===== src/rtl/dac_playback_ctrl_pkg.sv =====
// Shared types and default widths for the DAC playback controller.
package dac_playback_ctrl_pkg;

    localparam int unsigned DAC_DW        = 14;
    localparam int unsigned CNT_W_DEF     = 32;
    localparam int unsigned DIV_W_DEF     = 16;
    localparam logic [DAC_DW-1:0] IDLE_CODE_DEF = 14'h2000;

    typedef enum logic [1:0] {
        ST_IDLE  = 2'd0,
        ST_PRIME = 2'd1,
        ST_RUN   = 2'd2,
        ST_FLUSH = 2'd3
    } state_e;

endpackage


===== src/rtl/dac_playback_ctrl_if.sv =====
// FIFO read port between the playback controller (master) and the waveform FIFO (slave).
interface dac_playback_ctrl_if #(
    parameter int unsigned DW = dac_playback_ctrl_pkg::DAC_DW
) ();

    logic          fifo_rd_en;
    logic [DW-1:0] fifo_data;
    logic          fifo_empty;
    logic          fifo_almost_empty;

    modport master (
        output fifo_rd_en,
        input  fifo_data,
        input  fifo_empty,
        input  fifo_almost_empty
    );

    modport slave (
        input  fifo_rd_en,
        output fifo_data,
        output fifo_empty,
        output fifo_almost_empty
    );

endinterface


===== src/rtl/dac_playback_ctrl_rate_tick.sv =====
// Sample-rate divider: tick on the first enabled cycle, then every rate_div+1 clocks.
module dac_playback_ctrl_rate_tick #(
    parameter int unsigned DIV_W = dac_playback_ctrl_pkg::DIV_W_DEF
) (
    input  logic             clk,
    input  logic             rst_n,
    input  logic             clr,
    input  logic [DIV_W-1:0] rate_div,
    output logic             tick_c
);

    logic [DIV_W-1:0] cnt_q;

    assign tick_c = !clr && (cnt_q == '0);

    always_ff @(posedge clk or negedge rst_n) begin
        if (!rst_n) begin
            cnt_q <= '0;
        end else if (clr || (cnt_q == rate_div)) begin
            cnt_q <= '0;
        end else begin
            cnt_q <= cnt_q + DIV_W'(1);
        end
    end

endmodule


===== src/rtl/dac_playback_ctrl.sv =====
// DAC playback sequencer: paces FIFO reads and drives the AD9744 data bus.
// Build option DAC_HOLD_LAST_EN: when defined, the last played sample stays on dac_data in IDLE.
module dac_playback_ctrl
    import dac_playback_ctrl_pkg::*;
#(
    parameter int unsigned   DW        = DAC_DW,
    parameter int unsigned   CNT_W     = CNT_W_DEF,
    parameter int unsigned   DIV_W     = DIV_W_DEF,
    parameter logic [DW-1:0] IDLE_CODE = DW'(IDLE_CODE_DEF)
) (
    input  logic                clk,
    input  logic                rst_n,
    input  logic                start,
    input  logic                stop,
    input  logic                cfg_continuous,
    input  logic [CNT_W-1:0]    cfg_burst_len,
    input  logic [DIV_W-1:0]    cfg_rate_div,
    input  logic                underrun_clr,
    dac_playback_ctrl_if.master fifo,
    output logic [DW-1:0]       dac_data,
    output logic                busy,
    output logic                done,
    output logic                underrun
);

    state_e state_q, state_d;

    logic             cont_q;
    logic [CNT_W-1:0] len_q;
    logic [DIV_W-1:0] div_q;
    logic [CNT_W-1:0] cnt_q;
    logic             pend_q;

    logic accept_c;
    logic run_c;
    logic tick_c;
    logic tick_clr_c;
    logic rd_c;
    logic empty_tick_c;
    logic last_c;

    // Stop outranks a same-cycle tick: neither a read nor an underrun is raised.
    assign accept_c     = (state_q == ST_IDLE) && start && !stop;
    assign run_c        = (state_q == ST_RUN);
    assign tick_clr_c   = !run_c;
    assign rd_c         = run_c && tick_c && !stop && !fifo.fifo_empty;
    assign empty_tick_c = run_c && tick_c && !stop && fifo.fifo_empty;
    assign last_c       = !cont_q && ((cnt_q + CNT_W'(1)) == len_q);

    assign fifo.fifo_rd_en = rd_c;

    dac_playback_ctrl_rate_tick #(
        .DIV_W (DIV_W)
    ) u_rate_tick (
        .clk      (clk),
        .rst_n    (rst_n),
        .clr      (tick_clr_c),
        .rate_div (div_q),
        .tick_c   (tick_c)
    );

    always_ff @(posedge clk or negedge rst_n) begin
        if (!rst_n) begin
            state_q <= ST_IDLE;
        end else begin
            state_q <= state_d;
        end
    end

    always_comb begin
        state_d = state_q;
        case (state_q)
            ST_IDLE: begin
                if (accept_c) state_d = ST_PRIME;
            end
            ST_PRIME: begin
                if (stop || (!cont_q && (len_q == '0))) state_d = ST_FLUSH;
                else if (!fifo.fifo_almost_empty)       state_d = ST_RUN;
            end
            ST_RUN: begin
                if (stop || (rd_c && last_c)) state_d = ST_FLUSH;
            end
            ST_FLUSH: state_d = ST_IDLE;
            default:  state_d = ST_IDLE;
        endcase
    end

    // Config snapshot, sample counter and registered outputs.
    always_ff @(posedge clk or negedge rst_n) begin
        if (!rst_n) begin
            cont_q   <= 1'b0;
            len_q    <= '0;
            div_q    <= '0;
            cnt_q    <= '0;
            pend_q   <= 1'b0;
            dac_data <= IDLE_CODE;
            busy     <= 1'b0;
            done     <= 1'b0;
            underrun <= 1'b0;
        end else begin
            if (accept_c) begin
                cont_q <= cfg_continuous;
                len_q  <= cfg_burst_len;
                div_q  <= cfg_rate_div;
                cnt_q  <= '0;
            end else if (rd_c) begin
                cnt_q  <= cnt_q + CNT_W'(1);
            end

            pend_q <= rd_c;

            if (pend_q) begin
                dac_data <= fifo.fifo_data;
`ifndef DAC_HOLD_LAST_EN
            end else if (state_q == ST_IDLE) begin
                dac_data <= IDLE_CODE;
`endif
            end

            busy <= (state_d != ST_IDLE);
            done <= (state_q == ST_FLUSH);

            if (empty_tick_c)      underrun <= 1'b1;
            else if (underrun_clr) underrun <= 1'b0;
        end
    end

endmodule

===== src/flat_wrapper.sv =====
// flat-port wrapper written by rule: the top's interface ports become plain ports
module dac_playback_ctrl_flat import dac_playback_ctrl_pkg::*;
#(
    parameter int unsigned   DW        = DAC_DW,
    parameter int unsigned   CNT_W     = CNT_W_DEF,
    parameter int unsigned   DIV_W     = DIV_W_DEF,
    parameter logic [DW-1:0] IDLE_CODE = DW'(IDLE_CODE_DEF)
)
  (clk, rst_n, start, stop, cfg_continuous, cfg_burst_len, cfg_rate_div, underrun_clr, dac_data, busy, done, underrun, fifo_fifo_rd_en, fifo_fifo_data, fifo_fifo_empty, fifo_fifo_almost_empty);
  dac_playback_ctrl_if #(.DW(DW)) fifo_i ();
  input  logic clk;
  input  logic rst_n;
  input  logic start;
  input  logic stop;
  input  logic cfg_continuous;
  input  logic [CNT_W-1:0] cfg_burst_len;
  input  logic [DIV_W-1:0] cfg_rate_div;
  input  logic underrun_clr;
  output logic [DW-1:0] dac_data;
  output logic busy;
  output logic done;
  output logic underrun;
  output wire logic [$bits(fifo_i.fifo_rd_en)-1:0] fifo_fifo_rd_en;
  input wire logic [$bits(fifo_i.fifo_data)-1:0] fifo_fifo_data;
  input wire logic [$bits(fifo_i.fifo_empty)-1:0] fifo_fifo_empty;
  input wire logic [$bits(fifo_i.fifo_almost_empty)-1:0] fifo_fifo_almost_empty;
  assign fifo_fifo_rd_en = fifo_i.fifo_rd_en;
  assign fifo_i.fifo_data = fifo_fifo_data;
  assign fifo_i.fifo_empty = fifo_fifo_empty;
  assign fifo_i.fifo_almost_empty = fifo_fifo_almost_empty;
  dac_playback_ctrl #(.DW(DW), .CNT_W(CNT_W), .DIV_W(DIV_W), .IDLE_CODE(IDLE_CODE)) u_core (.clk(clk), .rst_n(rst_n), .start(start), .stop(stop), .cfg_continuous(cfg_continuous), .cfg_burst_len(cfg_burst_len), .cfg_rate_div(cfg_rate_div), .underrun_clr(underrun_clr), .fifo(fifo_i), .dac_data(dac_data), .busy(busy), .done(done), .underrun(underrun));
endmodule

===== config.mk =====
export PLATFORM = asap7
export DESIGN_NAME = dac_playback_ctrl_flat
export DESIGN_NICKNAME = d
export VERILOG_FILES = /design/src/rtl/dac_playback_ctrl_pkg.sv /design/src/rtl/dac_playback_ctrl_if.sv /design/src/rtl/dac_playback_ctrl_rate_tick.sv /design/src/rtl/dac_playback_ctrl.sv /design/src/flat_wrapper.sv
export SDC_FILE = /design/constraint.sdc
export NUM_CORES = 1
export LEC_CHECK = 0
export ABC_AREA = 1
export BUFFER_PORTS_ARGS = -buffer_cell BUFx3_ASAP7_75t_R
export CAP_MARGIN = 20
export CORE_ASPECT_RATIO = 0.8
export CORE_UTILIZATION = 35
export CORNER = TC
export DETAILED_ROUTE_END_ITERATION = 8
export SKIP_LAST_GASP = 1
export SYNTH_ARGS = -nofsm -noshare
export SYNTH_HDL_FRONTEND = slang
export SYNTH_SLANG_ARGS = --single-unit
export TNS_END_PERCENT = 1

===== constraint.sdc =====
# times in ps, capacitances in fF
create_clock -name clk -period 420 [get_ports clk]
set_input_delay 42 -clock clk [delete_from_list [all_inputs] [get_ports clk]]
set_output_delay 42 -clock clk [all_outputs]
set_load 0.5 [all_outputs]

===== asap7_excerpts/config.mk =====
# Some lines of asap7/config.mk
# A value set with ?= is a default, which the design's own settings replace.
export DONT_USE_CELLS          = *x1p*_ASAP7* *xp*_ASAP7*
export DONT_USE_CELLS          += SDF* ICG*
export PLACE_DENSITY ?= 0.60
export MIN_ROUTING_LAYER       ?= M2
export MIN_CLK_ROUTING_LAYER   ?= M4
export MAX_ROUTING_LAYER       ?= M7

===== asap7_excerpts/tech.lef =====
# Some lines of asap7/lef/asap7_tech_1x_201209.lef
LAYER M2
  TYPE ROUTING ;
  DIRECTION HORIZONTAL ;
  WIDTH 0.018 ;
  PITCH 0.045 0.036 ;
END M2
LAYER M3
  TYPE ROUTING ;
  DIRECTION VERTICAL ;
  PITCH 0.036 ;
  WIDTH 0.018 ;
END M3
LAYER M4
  TYPE ROUTING ;
  DIRECTION HORIZONTAL ;
  PITCH 0.048 ;
  WIDTH 0.024 ;
END M4
LAYER M5
  TYPE ROUTING ;
  DIRECTION VERTICAL ;
  PITCH 0.048 ;
  WIDTH 0.024 ;
END M5
LAYER M6
  TYPE ROUTING ;
  DIRECTION HORIZONTAL ;
  PITCH 0.064 ;
  WIDTH 0.032 ;
END M6
LAYER M7
  TYPE ROUTING ;
  DIRECTION VERTICAL ;
  PITCH 0.064 ;
  WIDTH 0.032 ;
  TYPE ROUTING ;
  DIRECTION VERTICAL ;
END M7
# Some lines of asap7/lef/asap7sc7p5t_28_R_1x_220121a.lef
SITE asap7sc7p5t
  CLASS CORE ;
  SIZE 0.054 BY 0.270 ;
END asap7sc7p5t

===== asap7_excerpts/setRC.tcl =====
# Some lines of asap7/setRC.tcl
# Resistance in kohm and capacitance in fF, per um of wire. Final timing uses extracted values instead.
set_layer_rc -layer M2 -resistance 4.62311E-02 -capacitance 1.84542E-01
set_layer_rc -layer M3 -resistance 3.63251E-02 -capacitance 1.53955E-01
set_layer_rc -layer M4 -resistance 2.03083E-02 -capacitance 1.89434E-01
set_layer_rc -layer M5 -resistance 1.93005E-02 -capacitance 1.71593E-01
set_layer_rc -layer M6 -resistance 1.18619E-02 -capacitance 1.76146E-01
set_layer_rc -layer M7 -resistance 1.25311E-02 -capacitance 1.47030E-01
set_wire_rc -signal -resistance 3.23151E-02 -capacitance 1.73323E-01
set_wire_rc -clock -resistance 5.13971E-02 -capacitance 1.44549E-01

===== asap7_excerpts/cells.lib =====
/* Excerpt of the cell library that the flow read, with its values unchanged. Cells: for some kinds
   of gate, the type with the most total area after synthesis of run 1. It also covers part of the
   worst setup path after synthesis of run 1. Delay tables are given for some arcs of that path, cut
   to the rows and columns near its slews and loads. Of an arc's conditions, only those that set its
   delay on the path are kept. All files have the units and conditions of the first. Other cells,
   attributes and tables are omitted. */
/* asap7/lib/NLDM/asap7sc7p5t_AO_RVT_TT_nldm_211120.lib.gz */
library (asap7sc7p5t_AO_RVT_TT_nldm_211120) {
  delay_model : table_lookup;
  capacitive_load_unit (1,ff);
  leakage_power_unit : "1pW";
  time_unit : "1ps";
  voltage_unit : "1V";
  nom_temperature : 25;
  nom_voltage : 0.7;
  operating_conditions (PVT_0P7V_25C) {
    process : 1;
    temperature : 25;
    voltage : 0.7;
  }
  cell (AO21x1_ASAP7_75t_R) {
    area : 0.08748;
    leakage_power () {
      value : 121.333;
    }
    pin (Y) {
      direction : output;
      function : "(A1 * A2) + (B)";
    }
    pin (A1) {
      direction : input;
      capacitance : 0.556025;
    }
    pin (A2) {
      direction : input;
      capacitance : 0.57002;
    }
    pin (B) {
      direction : input;
      capacitance : 0.570737;
    }
  }
}
/* asap7/lib/NLDM/asap7sc7p5t_INVBUF_RVT_TT_nldm_220122.lib.gz */
library (asap7sc7p5t_INVBUF_RVT_TT_nldm_211120) {
  lu_table_template (delay_template_7x7_x1) {
    variable_1 : input_net_transition;
    variable_2 : total_output_net_capacitance;
  }
  cell (INVx1_ASAP7_75t_R) {
    area : 0.04374;
    leakage_power () {
      value : 51.1588;
    }
    pin (Y) {
      direction : output;
      function : "!A";
      timing () {
        related_pin : "A";
        timing_sense : negative_unate;
        timing_type : combinational;
        cell_rise (delay_template_7x7_x1) {
          index_1 ("40, 80");
          index_2 ("2.88, 5.76");
          values ( \
            "28.2361, 39.9619", \
            "38.7407, 54.3196" \
          );
        }
      }
    }
    pin (A) {
      direction : input;
      capacitance : 0.619928;
    }
  }
}
/* asap7/lib/NLDM/asap7sc7p5t_OA_RVT_TT_nldm_211120.lib.gz */
library (asap7sc7p5t_OA_RVT_TT_nldm_211120) {
  lu_table_template (delay_template_7x7_x1) {
    variable_1 : input_net_transition;
    variable_2 : total_output_net_capacitance;
  }
  cell (OAI21x1_ASAP7_75t_R) {
    area : 0.11664;
    pin (Y) {
      direction : output;
      function : "(!A1 * !A2) + (!B)";
      timing () {
        related_pin : "A2";
        timing_sense : negative_unate;
        timing_type : combinational;
        cell_rise (delay_template_7x7_x1) {
          index_1 ("10, 20, 40");
          index_2 ("0.72, 1.44");
          values ( \
            "11.6909, 14.5349", \
            "14.1583, 17.2087", \
            "17.7709, 21.4119" \
          );
        }
      }
    }
    pin (A1) {
      direction : input;
      capacitance : 1.1124;
    }
    pin (A2) {
      direction : input;
      capacitance : 0.952497;
    }
    pin (B) {
      direction : input;
      capacitance : 1.25069;
    }
  }
}
/* asap7/lib/NLDM/asap7sc7p5t_SEQ_RVT_TT_nldm_220123.lib */
library (asap7sc7p5t_SEQ_RVT_TT_nldm_220123) {
  lu_table_template (delay_template_7x7) {
    variable_1 : input_net_transition;
    variable_2 : total_output_net_capacitance;
  }
  cell (DFFASRHQNx1_ASAP7_75t_R) {
    area : 0.37908;
    leakage_power () {
      value : 288.555;
    }
    pin (QN) {
      direction : output;
      function : "IQN";
      timing () {
        related_pin : "CLK";
        timing_sense : non_unate;
        timing_type : rising_edge;
        cell_rise (delay_template_7x7) {
          index_1 ("5, 10, 20");
          index_2 ("0.72, 1.44, 2.88");
          values ( \
            "51.286, 56.4726, 65.0016", \
            "53.0107, 58.1956, 66.7304", \
            "56.3661, 61.5683, 70.0939" \
          );
        }
      }
    }
    pin (CLK) {
      direction : input;
      capacitance : 0.462899;
    }
    pin (D) {
      direction : input;
      capacitance : 0.561679;
    }
    pin (RESETN) {
      direction : input;
      capacitance : 0.73979;
    }
    pin (SETN) {
      direction : input;
      capacitance : 1.07945;
    }
    ff (IQN,IQNN) {
      clear : "!SETN";
      clocked_on : "CLK";
      next_state : "!D";
      preset : "!RESETN";
    }
  }
}
/* asap7/lib/NLDM/asap7sc7p5t_SIMPLE_RVT_TT_nldm_211120.lib.gz */
library (asap7sc7p5t_SIMPLE_RVT_TT_nldm_211120) {
  lu_table_template (delay_template_7x7_x1) {
    variable_1 : input_net_transition;
    variable_2 : total_output_net_capacitance;
  }
  cell (NAND2x1_ASAP7_75t_R) {
    area : 0.08748;
    leakage_power () {
      value : 91.2355;
    }
    pin (Y) {
      direction : output;
      function : "(!A) + (!B)";
    }
    pin (A) {
      direction : input;
      capacitance : 0.990183;
    }
    pin (B) {
      direction : input;
      capacitance : 0.990331;
    }
  }
  cell (NAND3x1_ASAP7_75t_R) {
    area : 0.16038;
    pin (Y) {
      direction : output;
      function : "(!A) + (!B) + (!C)";
      timing () {
        related_pin : "C";
        timing_sense : negative_unate;
        timing_type : combinational;
        cell_fall (delay_template_7x7_x1) {
          index_1 ("10, 20, 40");
          index_2 ("0.72, 1.44");
          values ( \
            "10.2093, 12.2665", \
            "11.9263, 14.1592", \
            "14.2507, 16.7711" \
          );
        }
      }
    }
    pin (A) {
      direction : input;
      capacitance : 1.29358;
    }
    pin (B) {
      direction : input;
      capacitance : 1.26033;
    }
    pin (C) {
      direction : input;
      capacitance : 1.208;
    }
  }
  cell (NOR2x1_ASAP7_75t_R) {
    area : 0.08748;
    leakage_power () {
      value : 82.0628;
    }
    pin (Y) {
      direction : output;
      function : "(!A * !B)";
    }
    pin (A) {
      direction : input;
      capacitance : 1.00136;
    }
    pin (B) {
      direction : input;
      capacitance : 1.01718;
    }
  }
  cell (NOR2x2_ASAP7_75t_R) {
    area : 0.1458;
    pin (Y) {
      direction : output;
      function : "(!A * !B)";
      timing () {
        related_pin : "A";
        timing_sense : negative_unate;
        timing_type : combinational;
        cell_fall (delay_template_7x7_x1) {
          index_1 ("20, 40");
          index_2 ("2.88, 5.76, 11.52, 23.04");
          values ( \
            "16.426, 21.2654, 30.7164, 49.3939", \
            "21.9103, 27.9938, 37.7915, 56.8479" \
          );
        }
      }
    }
    pin (A) {
      direction : input;
      capacitance : 1.93079;
    }
    pin (B) {
      direction : input;
      capacitance : 2.05083;
    }
  }
  cell (XOR2x2_ASAP7_75t_R) {
    area : 0.16038;
    pin (Y) {
      direction : output;
      function : "(A * !B) + (!A * B)";
      timing () {
        related_pin : "A";
        timing_sense : positive_unate;
        timing_type : combinational;
        when : "!B";
        cell_fall (delay_template_7x7_x1) {
          index_1 ("20, 40, 80");
          index_2 ("1.44, 2.88");
          values ( \
            "30.7629, 34.3756", \
            "37.2892, 40.904", \
            "47.2866, 51.0769" \
          );
        }
      }
    }
    pin (A) {
      direction : input;
      capacitance : 0.920837;
    }
    pin (B) {
      direction : input;
      capacitance : 0.972031;
    }
  }
}

== Cells and area after synthesis of run 1, for the excerpt's cell types ==
{| class="wikitable"
|+ Instances and area
! cell !! number !! area (sq um)
|-
| DFFASRHQNx1 || 117 || 44.352
|-
| NOR2x1 || 136 || 11.897
|-
| NAND2x1 || 81 || 7.086
|-
| AO21x1 || 59 || 5.161
|-
| INVx1 || 111 || 4.855
|-
| OAI21x1 || 28 || 3.266
|-
| NAND3x1 || 20 || 3.208
|-
| XOR2x2 || 16 || 2.566
|-
| NOR2x2 || 4 || 0.583
|-
| other types (22) || 193 || 22.249
|-
| total || 765 || 105.224
|}

== Cell delays on the worst setup path before layout of run 1 ==
No wires, ideal clock.

* Path type: register to register
* Clock arrival at the launching flip-flop: 0.0 ps

{| class="wikitable"
|+ Arcs
! cell !! arc !! transitions !! slew at the input (ps) !! fanout !! output load (fF) !! cell delay (ps)
|-
| DFFASRHQNx1 || CLK -> QN || rise -> rise || 0.0 || 3 || 2.55 || 61.3
|-
| NOR2x1 || A -> Y || rise -> fall || 36.3 || 6 || 5.35 || 35.1
|-
| INVx1 || A -> Y || fall -> rise || 44.7 || 2 || 2.98 || 29.9
|-
| NOR2x2 || A -> Y || rise -> fall || 35.9 || 5 || 5.78 || 26.7
|-
| NAND2x2 || A -> Y || fall -> rise || 29.8 || 8 || 7.89 || 32.5
|-
| NOR2x1 || B -> Y || rise -> fall || 44.1 || 3 || 3.02 || 27.6
|-
| XOR2x2 || A -> Y || fall -> fall || 30.7 || 2 || 1.38 || 34.1
|-
| XOR2x2 || A -> Y || fall -> rise || 11.9 || 1 || 1.21 || 33.8
|-
| NAND3x1 || C -> Y || rise -> fall || 12.1 || 1 || 1.01 || 11.4
|-
| NOR2x1 || B -> Y || fall -> rise || 14.1 || 1 || 0.99 || 12.0
|-
| NAND2x1 || A -> Y || rise -> fall || 14.8 || 1 || 0.95 || 10.4
|-
| OAI21x1 || A2 -> Y || fall -> rise || 11.1 || 1 || 0.96 || 12.9
|-
| AOI21x1 || A2 -> Y || rise -> fall || 17.6 || 2 || 1.61 || 13.3
|-
| NAND2x1 || B -> Y || fall -> rise || 19.3 || 1 || 0.56 || 12.3
|}

* Arrival: 353.5 ps
* Required time: 398.7 ps
* Slack: 45.2 ps

==> results of run 1 <==
## state kept, by name, indices dropped and copies added (netlist names), 2 cells and up
name	flops
u_core.state_q	2
u_core.div_q	16
u_core.len_q	32
u_core.cnt_q	32
u_core.dac_data	14
u_core.u_rate_tick.cnt_q	16
## area by class of cell
cell class	instances	area, um^2	area share, %
clock buffers	19	3.616	2.637
inverters	111	4.855	3.541
repair buffers	242	19.26	14.05
well taps	114	3.324	2.425
tie cells	117	5.118	3.733
clock inverters	13	2.274	1.659
flip-flops and latches	117	44.35	32.35
multi-input cells	512	54.30	39.60
## repair_timing
item                                    CTS  global route
setup buffers                             0             3
endpoints found under the setup margin    0             2
hold buffers                            135             0
resized for setup                         0             2
endpoints found under the hold margin   104             0
## power breakdown
part	switching [uW]	internal [uW]	leakage [uW]
Combinational	239	261	0.0695
Sequential	105	386	0.0182
Clock	171	197	0.00713
Total	515	845	0.0948
## per-stage QoR
step / hold WS, ps / instance area (um^2)
after floorplan: 15.33 / 110.3
after global placement: 58.26 / 120.9
after detailed placement: 58.15 / 120.9
after CTS: 2.252 / 136.6
after global routing: 2.890 / 137.1
final: 6.177 / 137.1
## how the worst max path moves through the flow
stage | startpoint | end | slack, ps | cells past startpoint
after floorplan | u_core.cnt_q[3]$_DFFE_PN0P_ | u_core.busy$_DFF_PN0_ | 45 | 13
after global placement | u_core.cnt_q[3]$_DFFE_PN0P_ | u_core.busy$_DFF_PN0_ | 28 | 13
after detailed placement | u_core.cnt_q[4]$_DFFE_PN0P_ | u_core.busy$_DFF_PN0_ | 21 | 13
after CTS | u_core.cnt_q[4]$_DFFE_PN0P_ | u_core.busy$_DFF_PN0_ | 12 | 13
after global routing | u_core.cnt_q[8]$_DFFE_PN0P_ | u_core.busy$_DFF_PN0_ | 3 | 13
final | u_core.cnt_q[8]$_DFFE_PN0P_ | u_core.busy$_DFF_PN0_ | 16 | 13
## cells in the mapped netlist
cell type    instances  area, um^2
OA21x2               2      0.2041
AND2x2              14       1.225
AND5x1               4      0.4666
NOR3x1              11       1.764
BUFx6f               1      0.1458
INVx1              111       4.855
OR3x1                2      0.1750
AOI22x1              1      0.1458
AND4x1              13       1.327
OAI21x1             28       3.266
NAND3x1             20       3.208
OAI22x1              8       1.166
OR4x1                1      0.1021
XNOR2x1              1      0.1750
AO32x1              24       2.799
AND3x1              19       1.662
XNOR2x2             20       3.208
NAND2x1             81       7.086
TIEHIx1              1     0.04374
BUFx2               22       1.604
NOR2x2               4      0.5832
AOI21x1             27       3.149
OR2x2                2      0.1750
NAND2x2              4      0.5832
AO22x1              14       1.837
XOR2x2              16       2.566
AO21x1              59       5.161
DFFASRHQNx1        117       44.35
AOI211x1             1      0.1750
BUFx4f               1      0.1166
NOR2x1             136       11.90
## logic make-up (layout without fill, tap and decap cells)
logic type	count (synthesis)	in the layout	synth area share [%]
other cells	1	117	0.04157
flops	117	117	42.15
compound gates	164	164	17.02
xor+xnor	37	37	5.653
simple gates	311	311	28.75
buf+inv	135	385	6.388
## metal layers
layer,global-route usage (%),vias to the layer above
M7,0,-
M6,0,0
M5,2.032,0
M4,2.167,69
M3,15.60,384
M2,19.11,4442
M1,-,3085
## critical path: cells and delay by family, from the launching register on
family	cells	cell delay [ps]
AOI/OAI and AO/OA	2	28
xor gates and xnor gates	2	71
DFF	1	76
and+or+nand+nor	9	205
==> reports/qor.yml, run 1 <==
ys_seq_area_share_pct: 42.15
rsz0062_at_grt: "false"
r2r_end: "u_core.busy$_DFF_PN0_"
num_rows: 57
r2r-start: "u_core.cnt_q[8]$_DFFE_PN0P_"
final_common_cell: "BUFx2"
die_y_um: 17.51
utilization_pct: 46.08
synth.avg_cell_area_um2: 0.1375
clkTransAtPathRegs_ps: 17
yosys_warnings: 1
fmax_ghz: 2.476
cp_slowest_cell: "DFFASRHQNx1"
critPathLaunchType: "flop"
start_util_pct: 35.37
fin_total_pwr_uw: 1360
drt-m2-wl_um: 965
place.gp.congestion: 0.5758
synth-seq-cells: 117
worst_slack_ps: 16.09
cts_tree: "built"
drive_gt1_share_pct: 29.89
grt_start_max_net_pins: 49
m3_length_um: 1144
cts_sinks: 117
clockRootBuffer: "BUFx4"
fillers: 1481
cts_inserted_buffers: 17
grt_pass1_vias: 7437
via_per_inst: 6.410
die_area_um2: 374.4
wire_per_inst_um: 1.897
crit_chain: "NOR2x1 -> NAND2x1 -> NOR2x1 -> NAND2x2 -> NOR2x1 -> XOR2x2 -> XOR2x2 -> NAND3x1 -> NOR2x1 -> NAND2x1 -> OAI21x1 -> AOI21x1 -> NAND2x1"
place_inst: 1075
synth_area_um2: 105.2
p_leak_uw: 0.09485
hp-class: "in -> async"
tns_ps: 0
status: "finished clean"
synthDistinctLibCells: 31
worstSetupEndpointType: "flop"
worstSkewPairLatency_ps: 87
post-place-ws_ps: 21.48
fin_nets: 1188
htree_num_levels: 4
grtUsageTotal_pct: 7.941
die_x_um: 21.39
ir_drop_mv: 3.374
io_buffers: 87
core_area_um2: 297.5
setup_viol: 0
grt_pass1_wl_um: 3754
syn_inst: 765
cp.arrival_ps: 468
drv_slew: 0
power_density_nw_per_um2: 9922
cp_slowest_stage_delay_ps: 76
finClkSkew_ps: 7.722
cp_max_fo: 8
wl_m4_um: 187
route.vias.total: 7980
r2r_setup_slack_ps: 16
drtIter0Drc: 192
path_common_cell: "NOR2x1"
drc: 0
cap_violations: 0
clk_path_buf_depth: 2
drt_pass1_iterations: 4
highest_layer: "M5"
wl_um: 2362
crit_type: "reg -> reg"
grt_overflow: 0
hpwl_um: 1746
hold_viol: 0
antenna_cells: 0
period_needed_ps: 403.9
fin_crit_sh_pct: 96.17
final_cells: 1245
ios: 88
max_slew.worst_pin.slew_ps: 146.5
ant_nets: 0
final_cell_mix: "BUFx2, NOR2x1, DFFASRHQNx1, TIEHIx1, INVx1"
cp.required_ps: 484
area_delta_synth_final_pct: 30.29
maxSlewHeadroom_pct: 54.23
rr_worst_depth: 13
(Power assumes the default switching activity.)
==> run 2, diff against run 1 <==
Settings changed: CTS_BUF_LIST set to BUFx2_ASAP7_75t_R BUFx4_ASAP7_75t_R BUFx8_ASAP7_75t_R.
==> run 2 against run 1 <==
Net effect:
- total power shrank 2.8%
- register-to-register slack better by 3 ps
- die area unchanged
- count of clock-buffer cells in the layout unchanged
- highest routed layer unchanged
==> reports/qor.yml, run 2 (synthesized netlist as in run 1, its figures left out) <==
die_y_um: 17.51  # unchanged
final_cell_mix: "NOR2x1, BUFx2, DFFASRHQNx1, TIEHIx1, INVx1"
tns_ps: 0  # unchanged
core_area_um2: 297.5  # unchanged
cts_tree: "built"
htree_num_levels: 4  # unchanged
status: "finished clean"
crit_chain: "NOR2x1 -> NAND2x1 -> NOR2x1 -> NAND2x2 -> NOR2x1 -> XOR2x2 -> XOR2x2 -> NAND3x1 -> NOR2x1 -> NAND2x1 -> OAI21x1 -> AOI21x1 -> NAND2x1"
p_leak_uw: 0.09356  # -1.4%
fin_nets: 1186  # -0.17%
hpwl_um: 1746  # unchanged
seq_area_um2: 44.35  # unchanged
ir_drop_mv: 3.129  # -7.3%
route.vias.total: 7988  # +0.10%
final_cells: 1243  # -0.16%
drv_slew: 0  # unchanged
io_buffers: 87  # unchanged
place.gp.congestion: 0.5758  # unchanged
grt_start_max_net_pins: 49  # unchanged
ios: 88  # unchanged
num_rows: 57  # unchanged
power_density_nw_per_um2: 9687  # -2.4%
maxSlewHeadroom_pct: 60.00  # +5.8 points
fillers: 1488  # +0.47%
place_inst: 1075  # unchanged
finClkSkew_ps: 5.581  # -2.141 ps
hold_viol: 0  # unchanged
fmax_ghz: 2.495  # +0.78%
grt_pass1_vias: 7407  # -0.40%
die_x_um: 21.39  # unchanged
die_area_um2: 374.4  # unchanged
wl_um: 2331  # -1.3%
worstSetupEndpointType: "flop"
start_util_pct: 35.37  # unchanged
drtIter0Drc: 169  # -12%
drt_pass1_iterations: 3  # -1
rsz0062_at_grt: "false"
cp.required_ps: 480  # -4 ps
worstSkewPairLatency_ps: 80  # -6 ps
grt_pass1_wl_um: 3726  # -0.75%
cp_slowest_cell: "DFFASRHQNx1"
cts_inserted_buffers: 17  # unchanged
clockRootBuffer: "BUFx4"
max_slew.worst_pin.slew_ps: 128.0  # -18.44 ps
drc: 0  # unchanged
period_needed_ps: 400.8  # -3.114 ps
hp-class: "in -> reg"
wl_m4_um: 173  # -7.5%
cp_num_buf_inv: 0  # unchanged
critPathLaunchType: "flop"
drt-m2-wl_um: 971  # +0.62%
setup_viol: 0  # unchanged
path_common_cell: "NOR2x1"
utilization_pct: 45.87  # -0.21 points
critPathTopFamily: "simple AND/OR/NAND/NOR gates"
top_regs: "u_core.cnt_q: 32 flops, u_core.len_q: 32 flops"
crit_type: "reg -> reg"
multiInputGateArea_um2: 54.30  # unchanged
grt_overflow: 0  # unchanged
cap_violations: 0  # unchanged
via_per_inst: 6.426  # +0.26%
grtUsageTotal_pct: 7.848  # -0.093 points
cp_max_fo: 8  # unchanged
wire_per_inst_um: 1.875  # -1.2%
drive_gt1_share_pct: 29.76  # -0.12 points
m3_length_um: 1124  # -1.7%
clk_path_buf_depth: 2  # unchanged
area_delta_synth_final_pct: 29.71
final_common_cell: "NOR2x1"
cp.arrival_ps: 461  # -7 ps
cts_sinks: 117  # unchanged
cp_slowest_stage_delay_ps: 74  # -3 ps
hold_ws_ps: 4.158  # -2.019 ps
fin_crit_sh_pct: 95.43  # -0.74 points
antenna_cells: 0  # unchanged
fin_total_pwr_uw: 1322  # -2.8%
clkTransAtPathRegs_ps: 19  # +2 ps
ant_nets: 0  # unchanged
run 2: cell count changes in the layout (fill, tap and decap cells not counted):
cell,previous run,this run
BUFx10,16,0
BUFx2,136,134
BUFx8,1,17
run 2: path summary, 6_finish.rpt:
| path | startpoint | endpoint | slack (ps) | depth (start not counted) |
|---|---|---|---|---|
| max | u_core.cnt_q[8]$_DFFE_PN0P_ | u_core.busy$_DFF_PN0_ | 19 | 13 |
| min | fifo_fifo_almost_empty | u_core.state_q[1]$_DFF_PN0_ | 4 | 4 |
| max reg2reg | u_core.cnt_q[8]$_DFFE_PN0P_ | u_core.busy$_DFF_PN0_ | 19 | 13 |
| min reg2reg | u_core.dac_data[13]$_DFFE_PN1P_ | u_core.dac_data[13]$_DFFE_PN1P_ | 57 | 1 |
| max in group asynchronous | rst_n | u_core.div_q[10]$_DFFE_PN0P_ | 307 | 4 |
| min in group asynchronous | rst_n | u_core.len_q[25]$_DFFE_PN0P_ | 8 | 3 |
run 2: per-layer routing:
layer,vias up,part of all wire [%],global-route usage (%)
M1,3081,-,-
M2,4490,42,19.04
M3,345,48,15.43
M4,72,7.4,2.043
M5,0,2.6,1.933
M6,0,0,0
M7,-,0,0
run 2: worst register-to-register path: stages, from the launching register on:
cell         delay (ps)
DFFASRHQNx1          74
NOR2x1               31
NAND2x1              31
NOR2x1               28
NAND2x2              35
NOR2x1               33
XOR2x2               37
XOR2x2               35
NAND3x1              12
NOR2x1               13
NAND2x1              11
OAI21x1              14
AOI21x1              14
NAND2x1              13
run 2: layout make-up:
class | instances | area share (%)
tie cells | 117 | 3.750
flip-flops and latches | 117 | 32.50
well taps | 114 | 2.436
clock buffers | 19 | 2.307
repair buffers | 240 | 14.00
clock inverters | 13 | 1.666
inverters | 111 | 3.557
multi-input cells | 512 | 39.78
run 2: stage by stage:
step           cell area, um^2  worst slack (ps)
2_1_floorplan            110.3             45.21
3_3_place_gp             120.9             27.69
3_5_place_dp             120.9             21.48
4_1_cts                  136.0             16.38
5_1_grt                  136.5             2.846
6_report                 136.5             19.21
run 2: report_power, final:
group / leakage, uW / switching (uW) / total [uW] / internal, uW
registers: 0.0182 / 105 / 491 / 386
logic: 0.0693 / 239 / 504 / 264
clock network: 0.00604 / 164 / 328 / 163
run 2: repair_timing:
item | 4_1_cts | 5_1_grt
setup buffers | 0 | 3
resized for setup | 0 | 2
hold buffers | 133 | 0
endpoints found under the hold margin | 102 | 0
setup endpoints to repair | 0 | 2
==> run 3, diff against run 2 <==
Settings changed: PLACE_DENSITY set to 0.57.
==> run 3 against run 2 <==
Net effect:
- register-to-register slack about the same
- combinational power about the same
- fmax up 0.31%
- cell count about the same
- largest cell class unchanged
- setup slack better by 1.2 ps
==> reports/qor.yml, run 3 (synthesized netlist as in run 1, its figures left out) <==
status: "finished clean"
via_per_inst: 6.379  # -0.74%
cts_inserted_buffers: 17  # unchanged
critPathLaunchType: "flop"
hp-class: "in -> reg"
route.vias.total: 7935  # -0.66%
die_y_um: 17.51  # unchanged
io_buffers: 87  # unchanged
grt_start_max_net_pins: 51  # +4.1%
maxSlewHeadroom_pct: 45.41  # -15 points
drv_slew: 0  # unchanged
wl_um: 2375  # +1.9%
hold_ws_ps: 6.859  # +2.702 ps
seqPwrFrac_pct: 37.7  # +0.6 points
hpwl_um: 1764  # +1.0%
die_area_um2: 374.4  # unchanged
ant_nets: 0  # unchanged
hold_viol: 0  # unchanged
rsz0062_at_grt: "false"
drt_pass1_iterations: 4  # +1
seq_area_um2: 44.35  # unchanged
place_inst: 1075  # unchanged
r2r-start: "u_core.cnt_q[8]$_DFFE_PN0P_"
power.share.switching_pct: 36.73  # -1.7 points
cp_max_fo: 7  # -1
num_rows: 57  # unchanged
drc: 0  # unchanged
hp-start: "fifo_fifo_almost_empty"
clkPwrFrac_pct: 23.8  # -1.0 points
crit_type: "reg -> reg"
ios: 88  # unchanged
final_cells: 1244  # +0.080%
die_x_um: 21.39  # unchanged
antenna_cells: 0  # unchanged
cts_sinks: 117  # unchanged
core_area_um2: 297.5  # unchanged
utilization_pct: 45.60  # -0.27 points
period_needed_ps: 399.6  # -1.230 ps
grt_pass1_wl_um: 3768  # +1.1%
combPwrFrac_pct: 38.5  # +0.4 points
setup_viol: 0  # unchanged
tns_ps: 0  # unchanged
grt_pass1_vias: 7354  # -0.72%
wire_per_inst_um: 1.909  # +1.8%
multiInputGateArea_um2: 54.30  # unchanged
top_regs: "u_core.cnt_q: 32 flops, u_core.len_q: 32 flops"
fmax_ghz: 2.503  # +0.31%
power_density_nw_per_um2: 9656  # -0.32%
htree_num_levels: 4  # unchanged
drtIter0Drc: 171  # +1.2%
clkTransAtPathRegs_ps: 16  # -3 ps
worstSkewPairLatency_ps: 80  # about the same
clockRootBuffer: "BUFx4"
fin_nets: 1187  # +0.084%
cts_tree: "built"
placed_area_um2: 121.0  # about the same
worstSetupEndpointType: "flop"
max_slew.worst_pin.slew_ps: 174.7  # +46.68 ps
grt_overflow: 0  # unchanged
place.gp.congestion: 0.5879  # +2.1%
grtUsageTotal_pct: 8.000  # +0.15 points
finClkSkew_ps: 5.742  # +0.1602 ps
clk_path_buf_depth: 2  # unchanged
final_common_cell: "BUFx2"
fin_crit_sh_pct: 95.13  # -0.29 points
drive_gt1_share_pct: 29.82  # +0.062 points
area_delta_synth_final_pct: 28.93
cp.arrival_ps: 459  # -2 ps
fillers: 1536  # +3.2%
ir_drop_mv: 2.802  # -10%
crit_path_start: "u_core.cnt_q[8]$_DFFE_PN0P_"
final_cell_mix: "BUFx2, NOR2x1, DFFASRHQNx1, TIEHIx1, INVx1"
cap_violations: 0  # unchanged
cp.required_ps: 480  # about the same
switchingPower_uw: 481.2  # -5.4%
p_int_uw: 828.8  # +1.9%
p_leak_uw: 0.09381  # +0.26%
finalInstanceArea_um2: 135.7  # -0.60%
start_util_pct: 35.37  # unchanged
-- run 3: path summary, 6_finish.rpt --
check / to / slack (ps) / depth (start not counted)
setup / recovery: u_core.busy$_DFF_PN0_ / 20 / 13
hold reg to reg: u_core.dac_data[13]$_DFFE_PN1P_ / 57 / 1
min in group asynchronous: u_core.dac_data[2]$_DFFE_PN0P_ / 19 / 3
hold / removal: u_core.state_q[1]$_DFF_PN0_ / 7 / 4
setup reg to reg: u_core.busy$_DFF_PN0_ / 20 / 13
max in group asynchronous: u_core.cnt_q[9]$_DFFE_PN0P_ / 287 / 4
-- run 3: what timing repair did --
action	in CTS	in global routing
gates resized for setup	0	2
setup buffers	0	4
hold buffers	133	0
endpoints found under the setup margin	0	2
endpoints found under the hold margin	111	0
-- run 3: worst max-delay path: stages, from the launching register on --
cell,delay [ps]
DFFASRHQNx1,75
NOR2x1,32
NAND2x1,29
NOR2x1,26
NAND2x2,34
NOR2x1,30
XOR2x2,36
XOR2x2,34
NAND3x1,12
NOR2x1,12
NAND2x1,13
OAI21x1,15
AOI21x1,14
NAND2x1,14
-- run 3: metrics by stage --
stage                     worst slack (ps)  power, uW
after floorplan                      45.21      879.4
after global placement               22.13      977.2
after detailed placement             16.74      980.6
after CTS                            14.11       1316
after global routing                 1.643       1366
final                                20.44       1310
-- run 3: area by class of cell --
class                      count  area share [%]
clock buffer                  24           2.816
clock inverter                 8          0.4299
inverter                     111           3.579
multi-input combinational    512           40.02
sequential                   117           32.69
tap                          114           2.450
tie                          117           3.772
timing repair buffer         241           14.24
-- run 3: routing by layer --
layer	track usage (%)	wire, um	vias to the layer above
M7	0	0	-
M6	0	0	0
M5	1.966	55	0
M4	2.209	166	62
M3	14.76	1066	321
M2	20.43	1086	4470
M1	-	-	3082
-- run 3: power by group through the flow --
stage               clock network, uW  registers, uW  logic, uW
detailed placement                  0            501        480
global route                      330            503        532
CTS                               318            496        502
global placement                    0            501        476
floorplan                           0            480        400
finish                            312            494        504
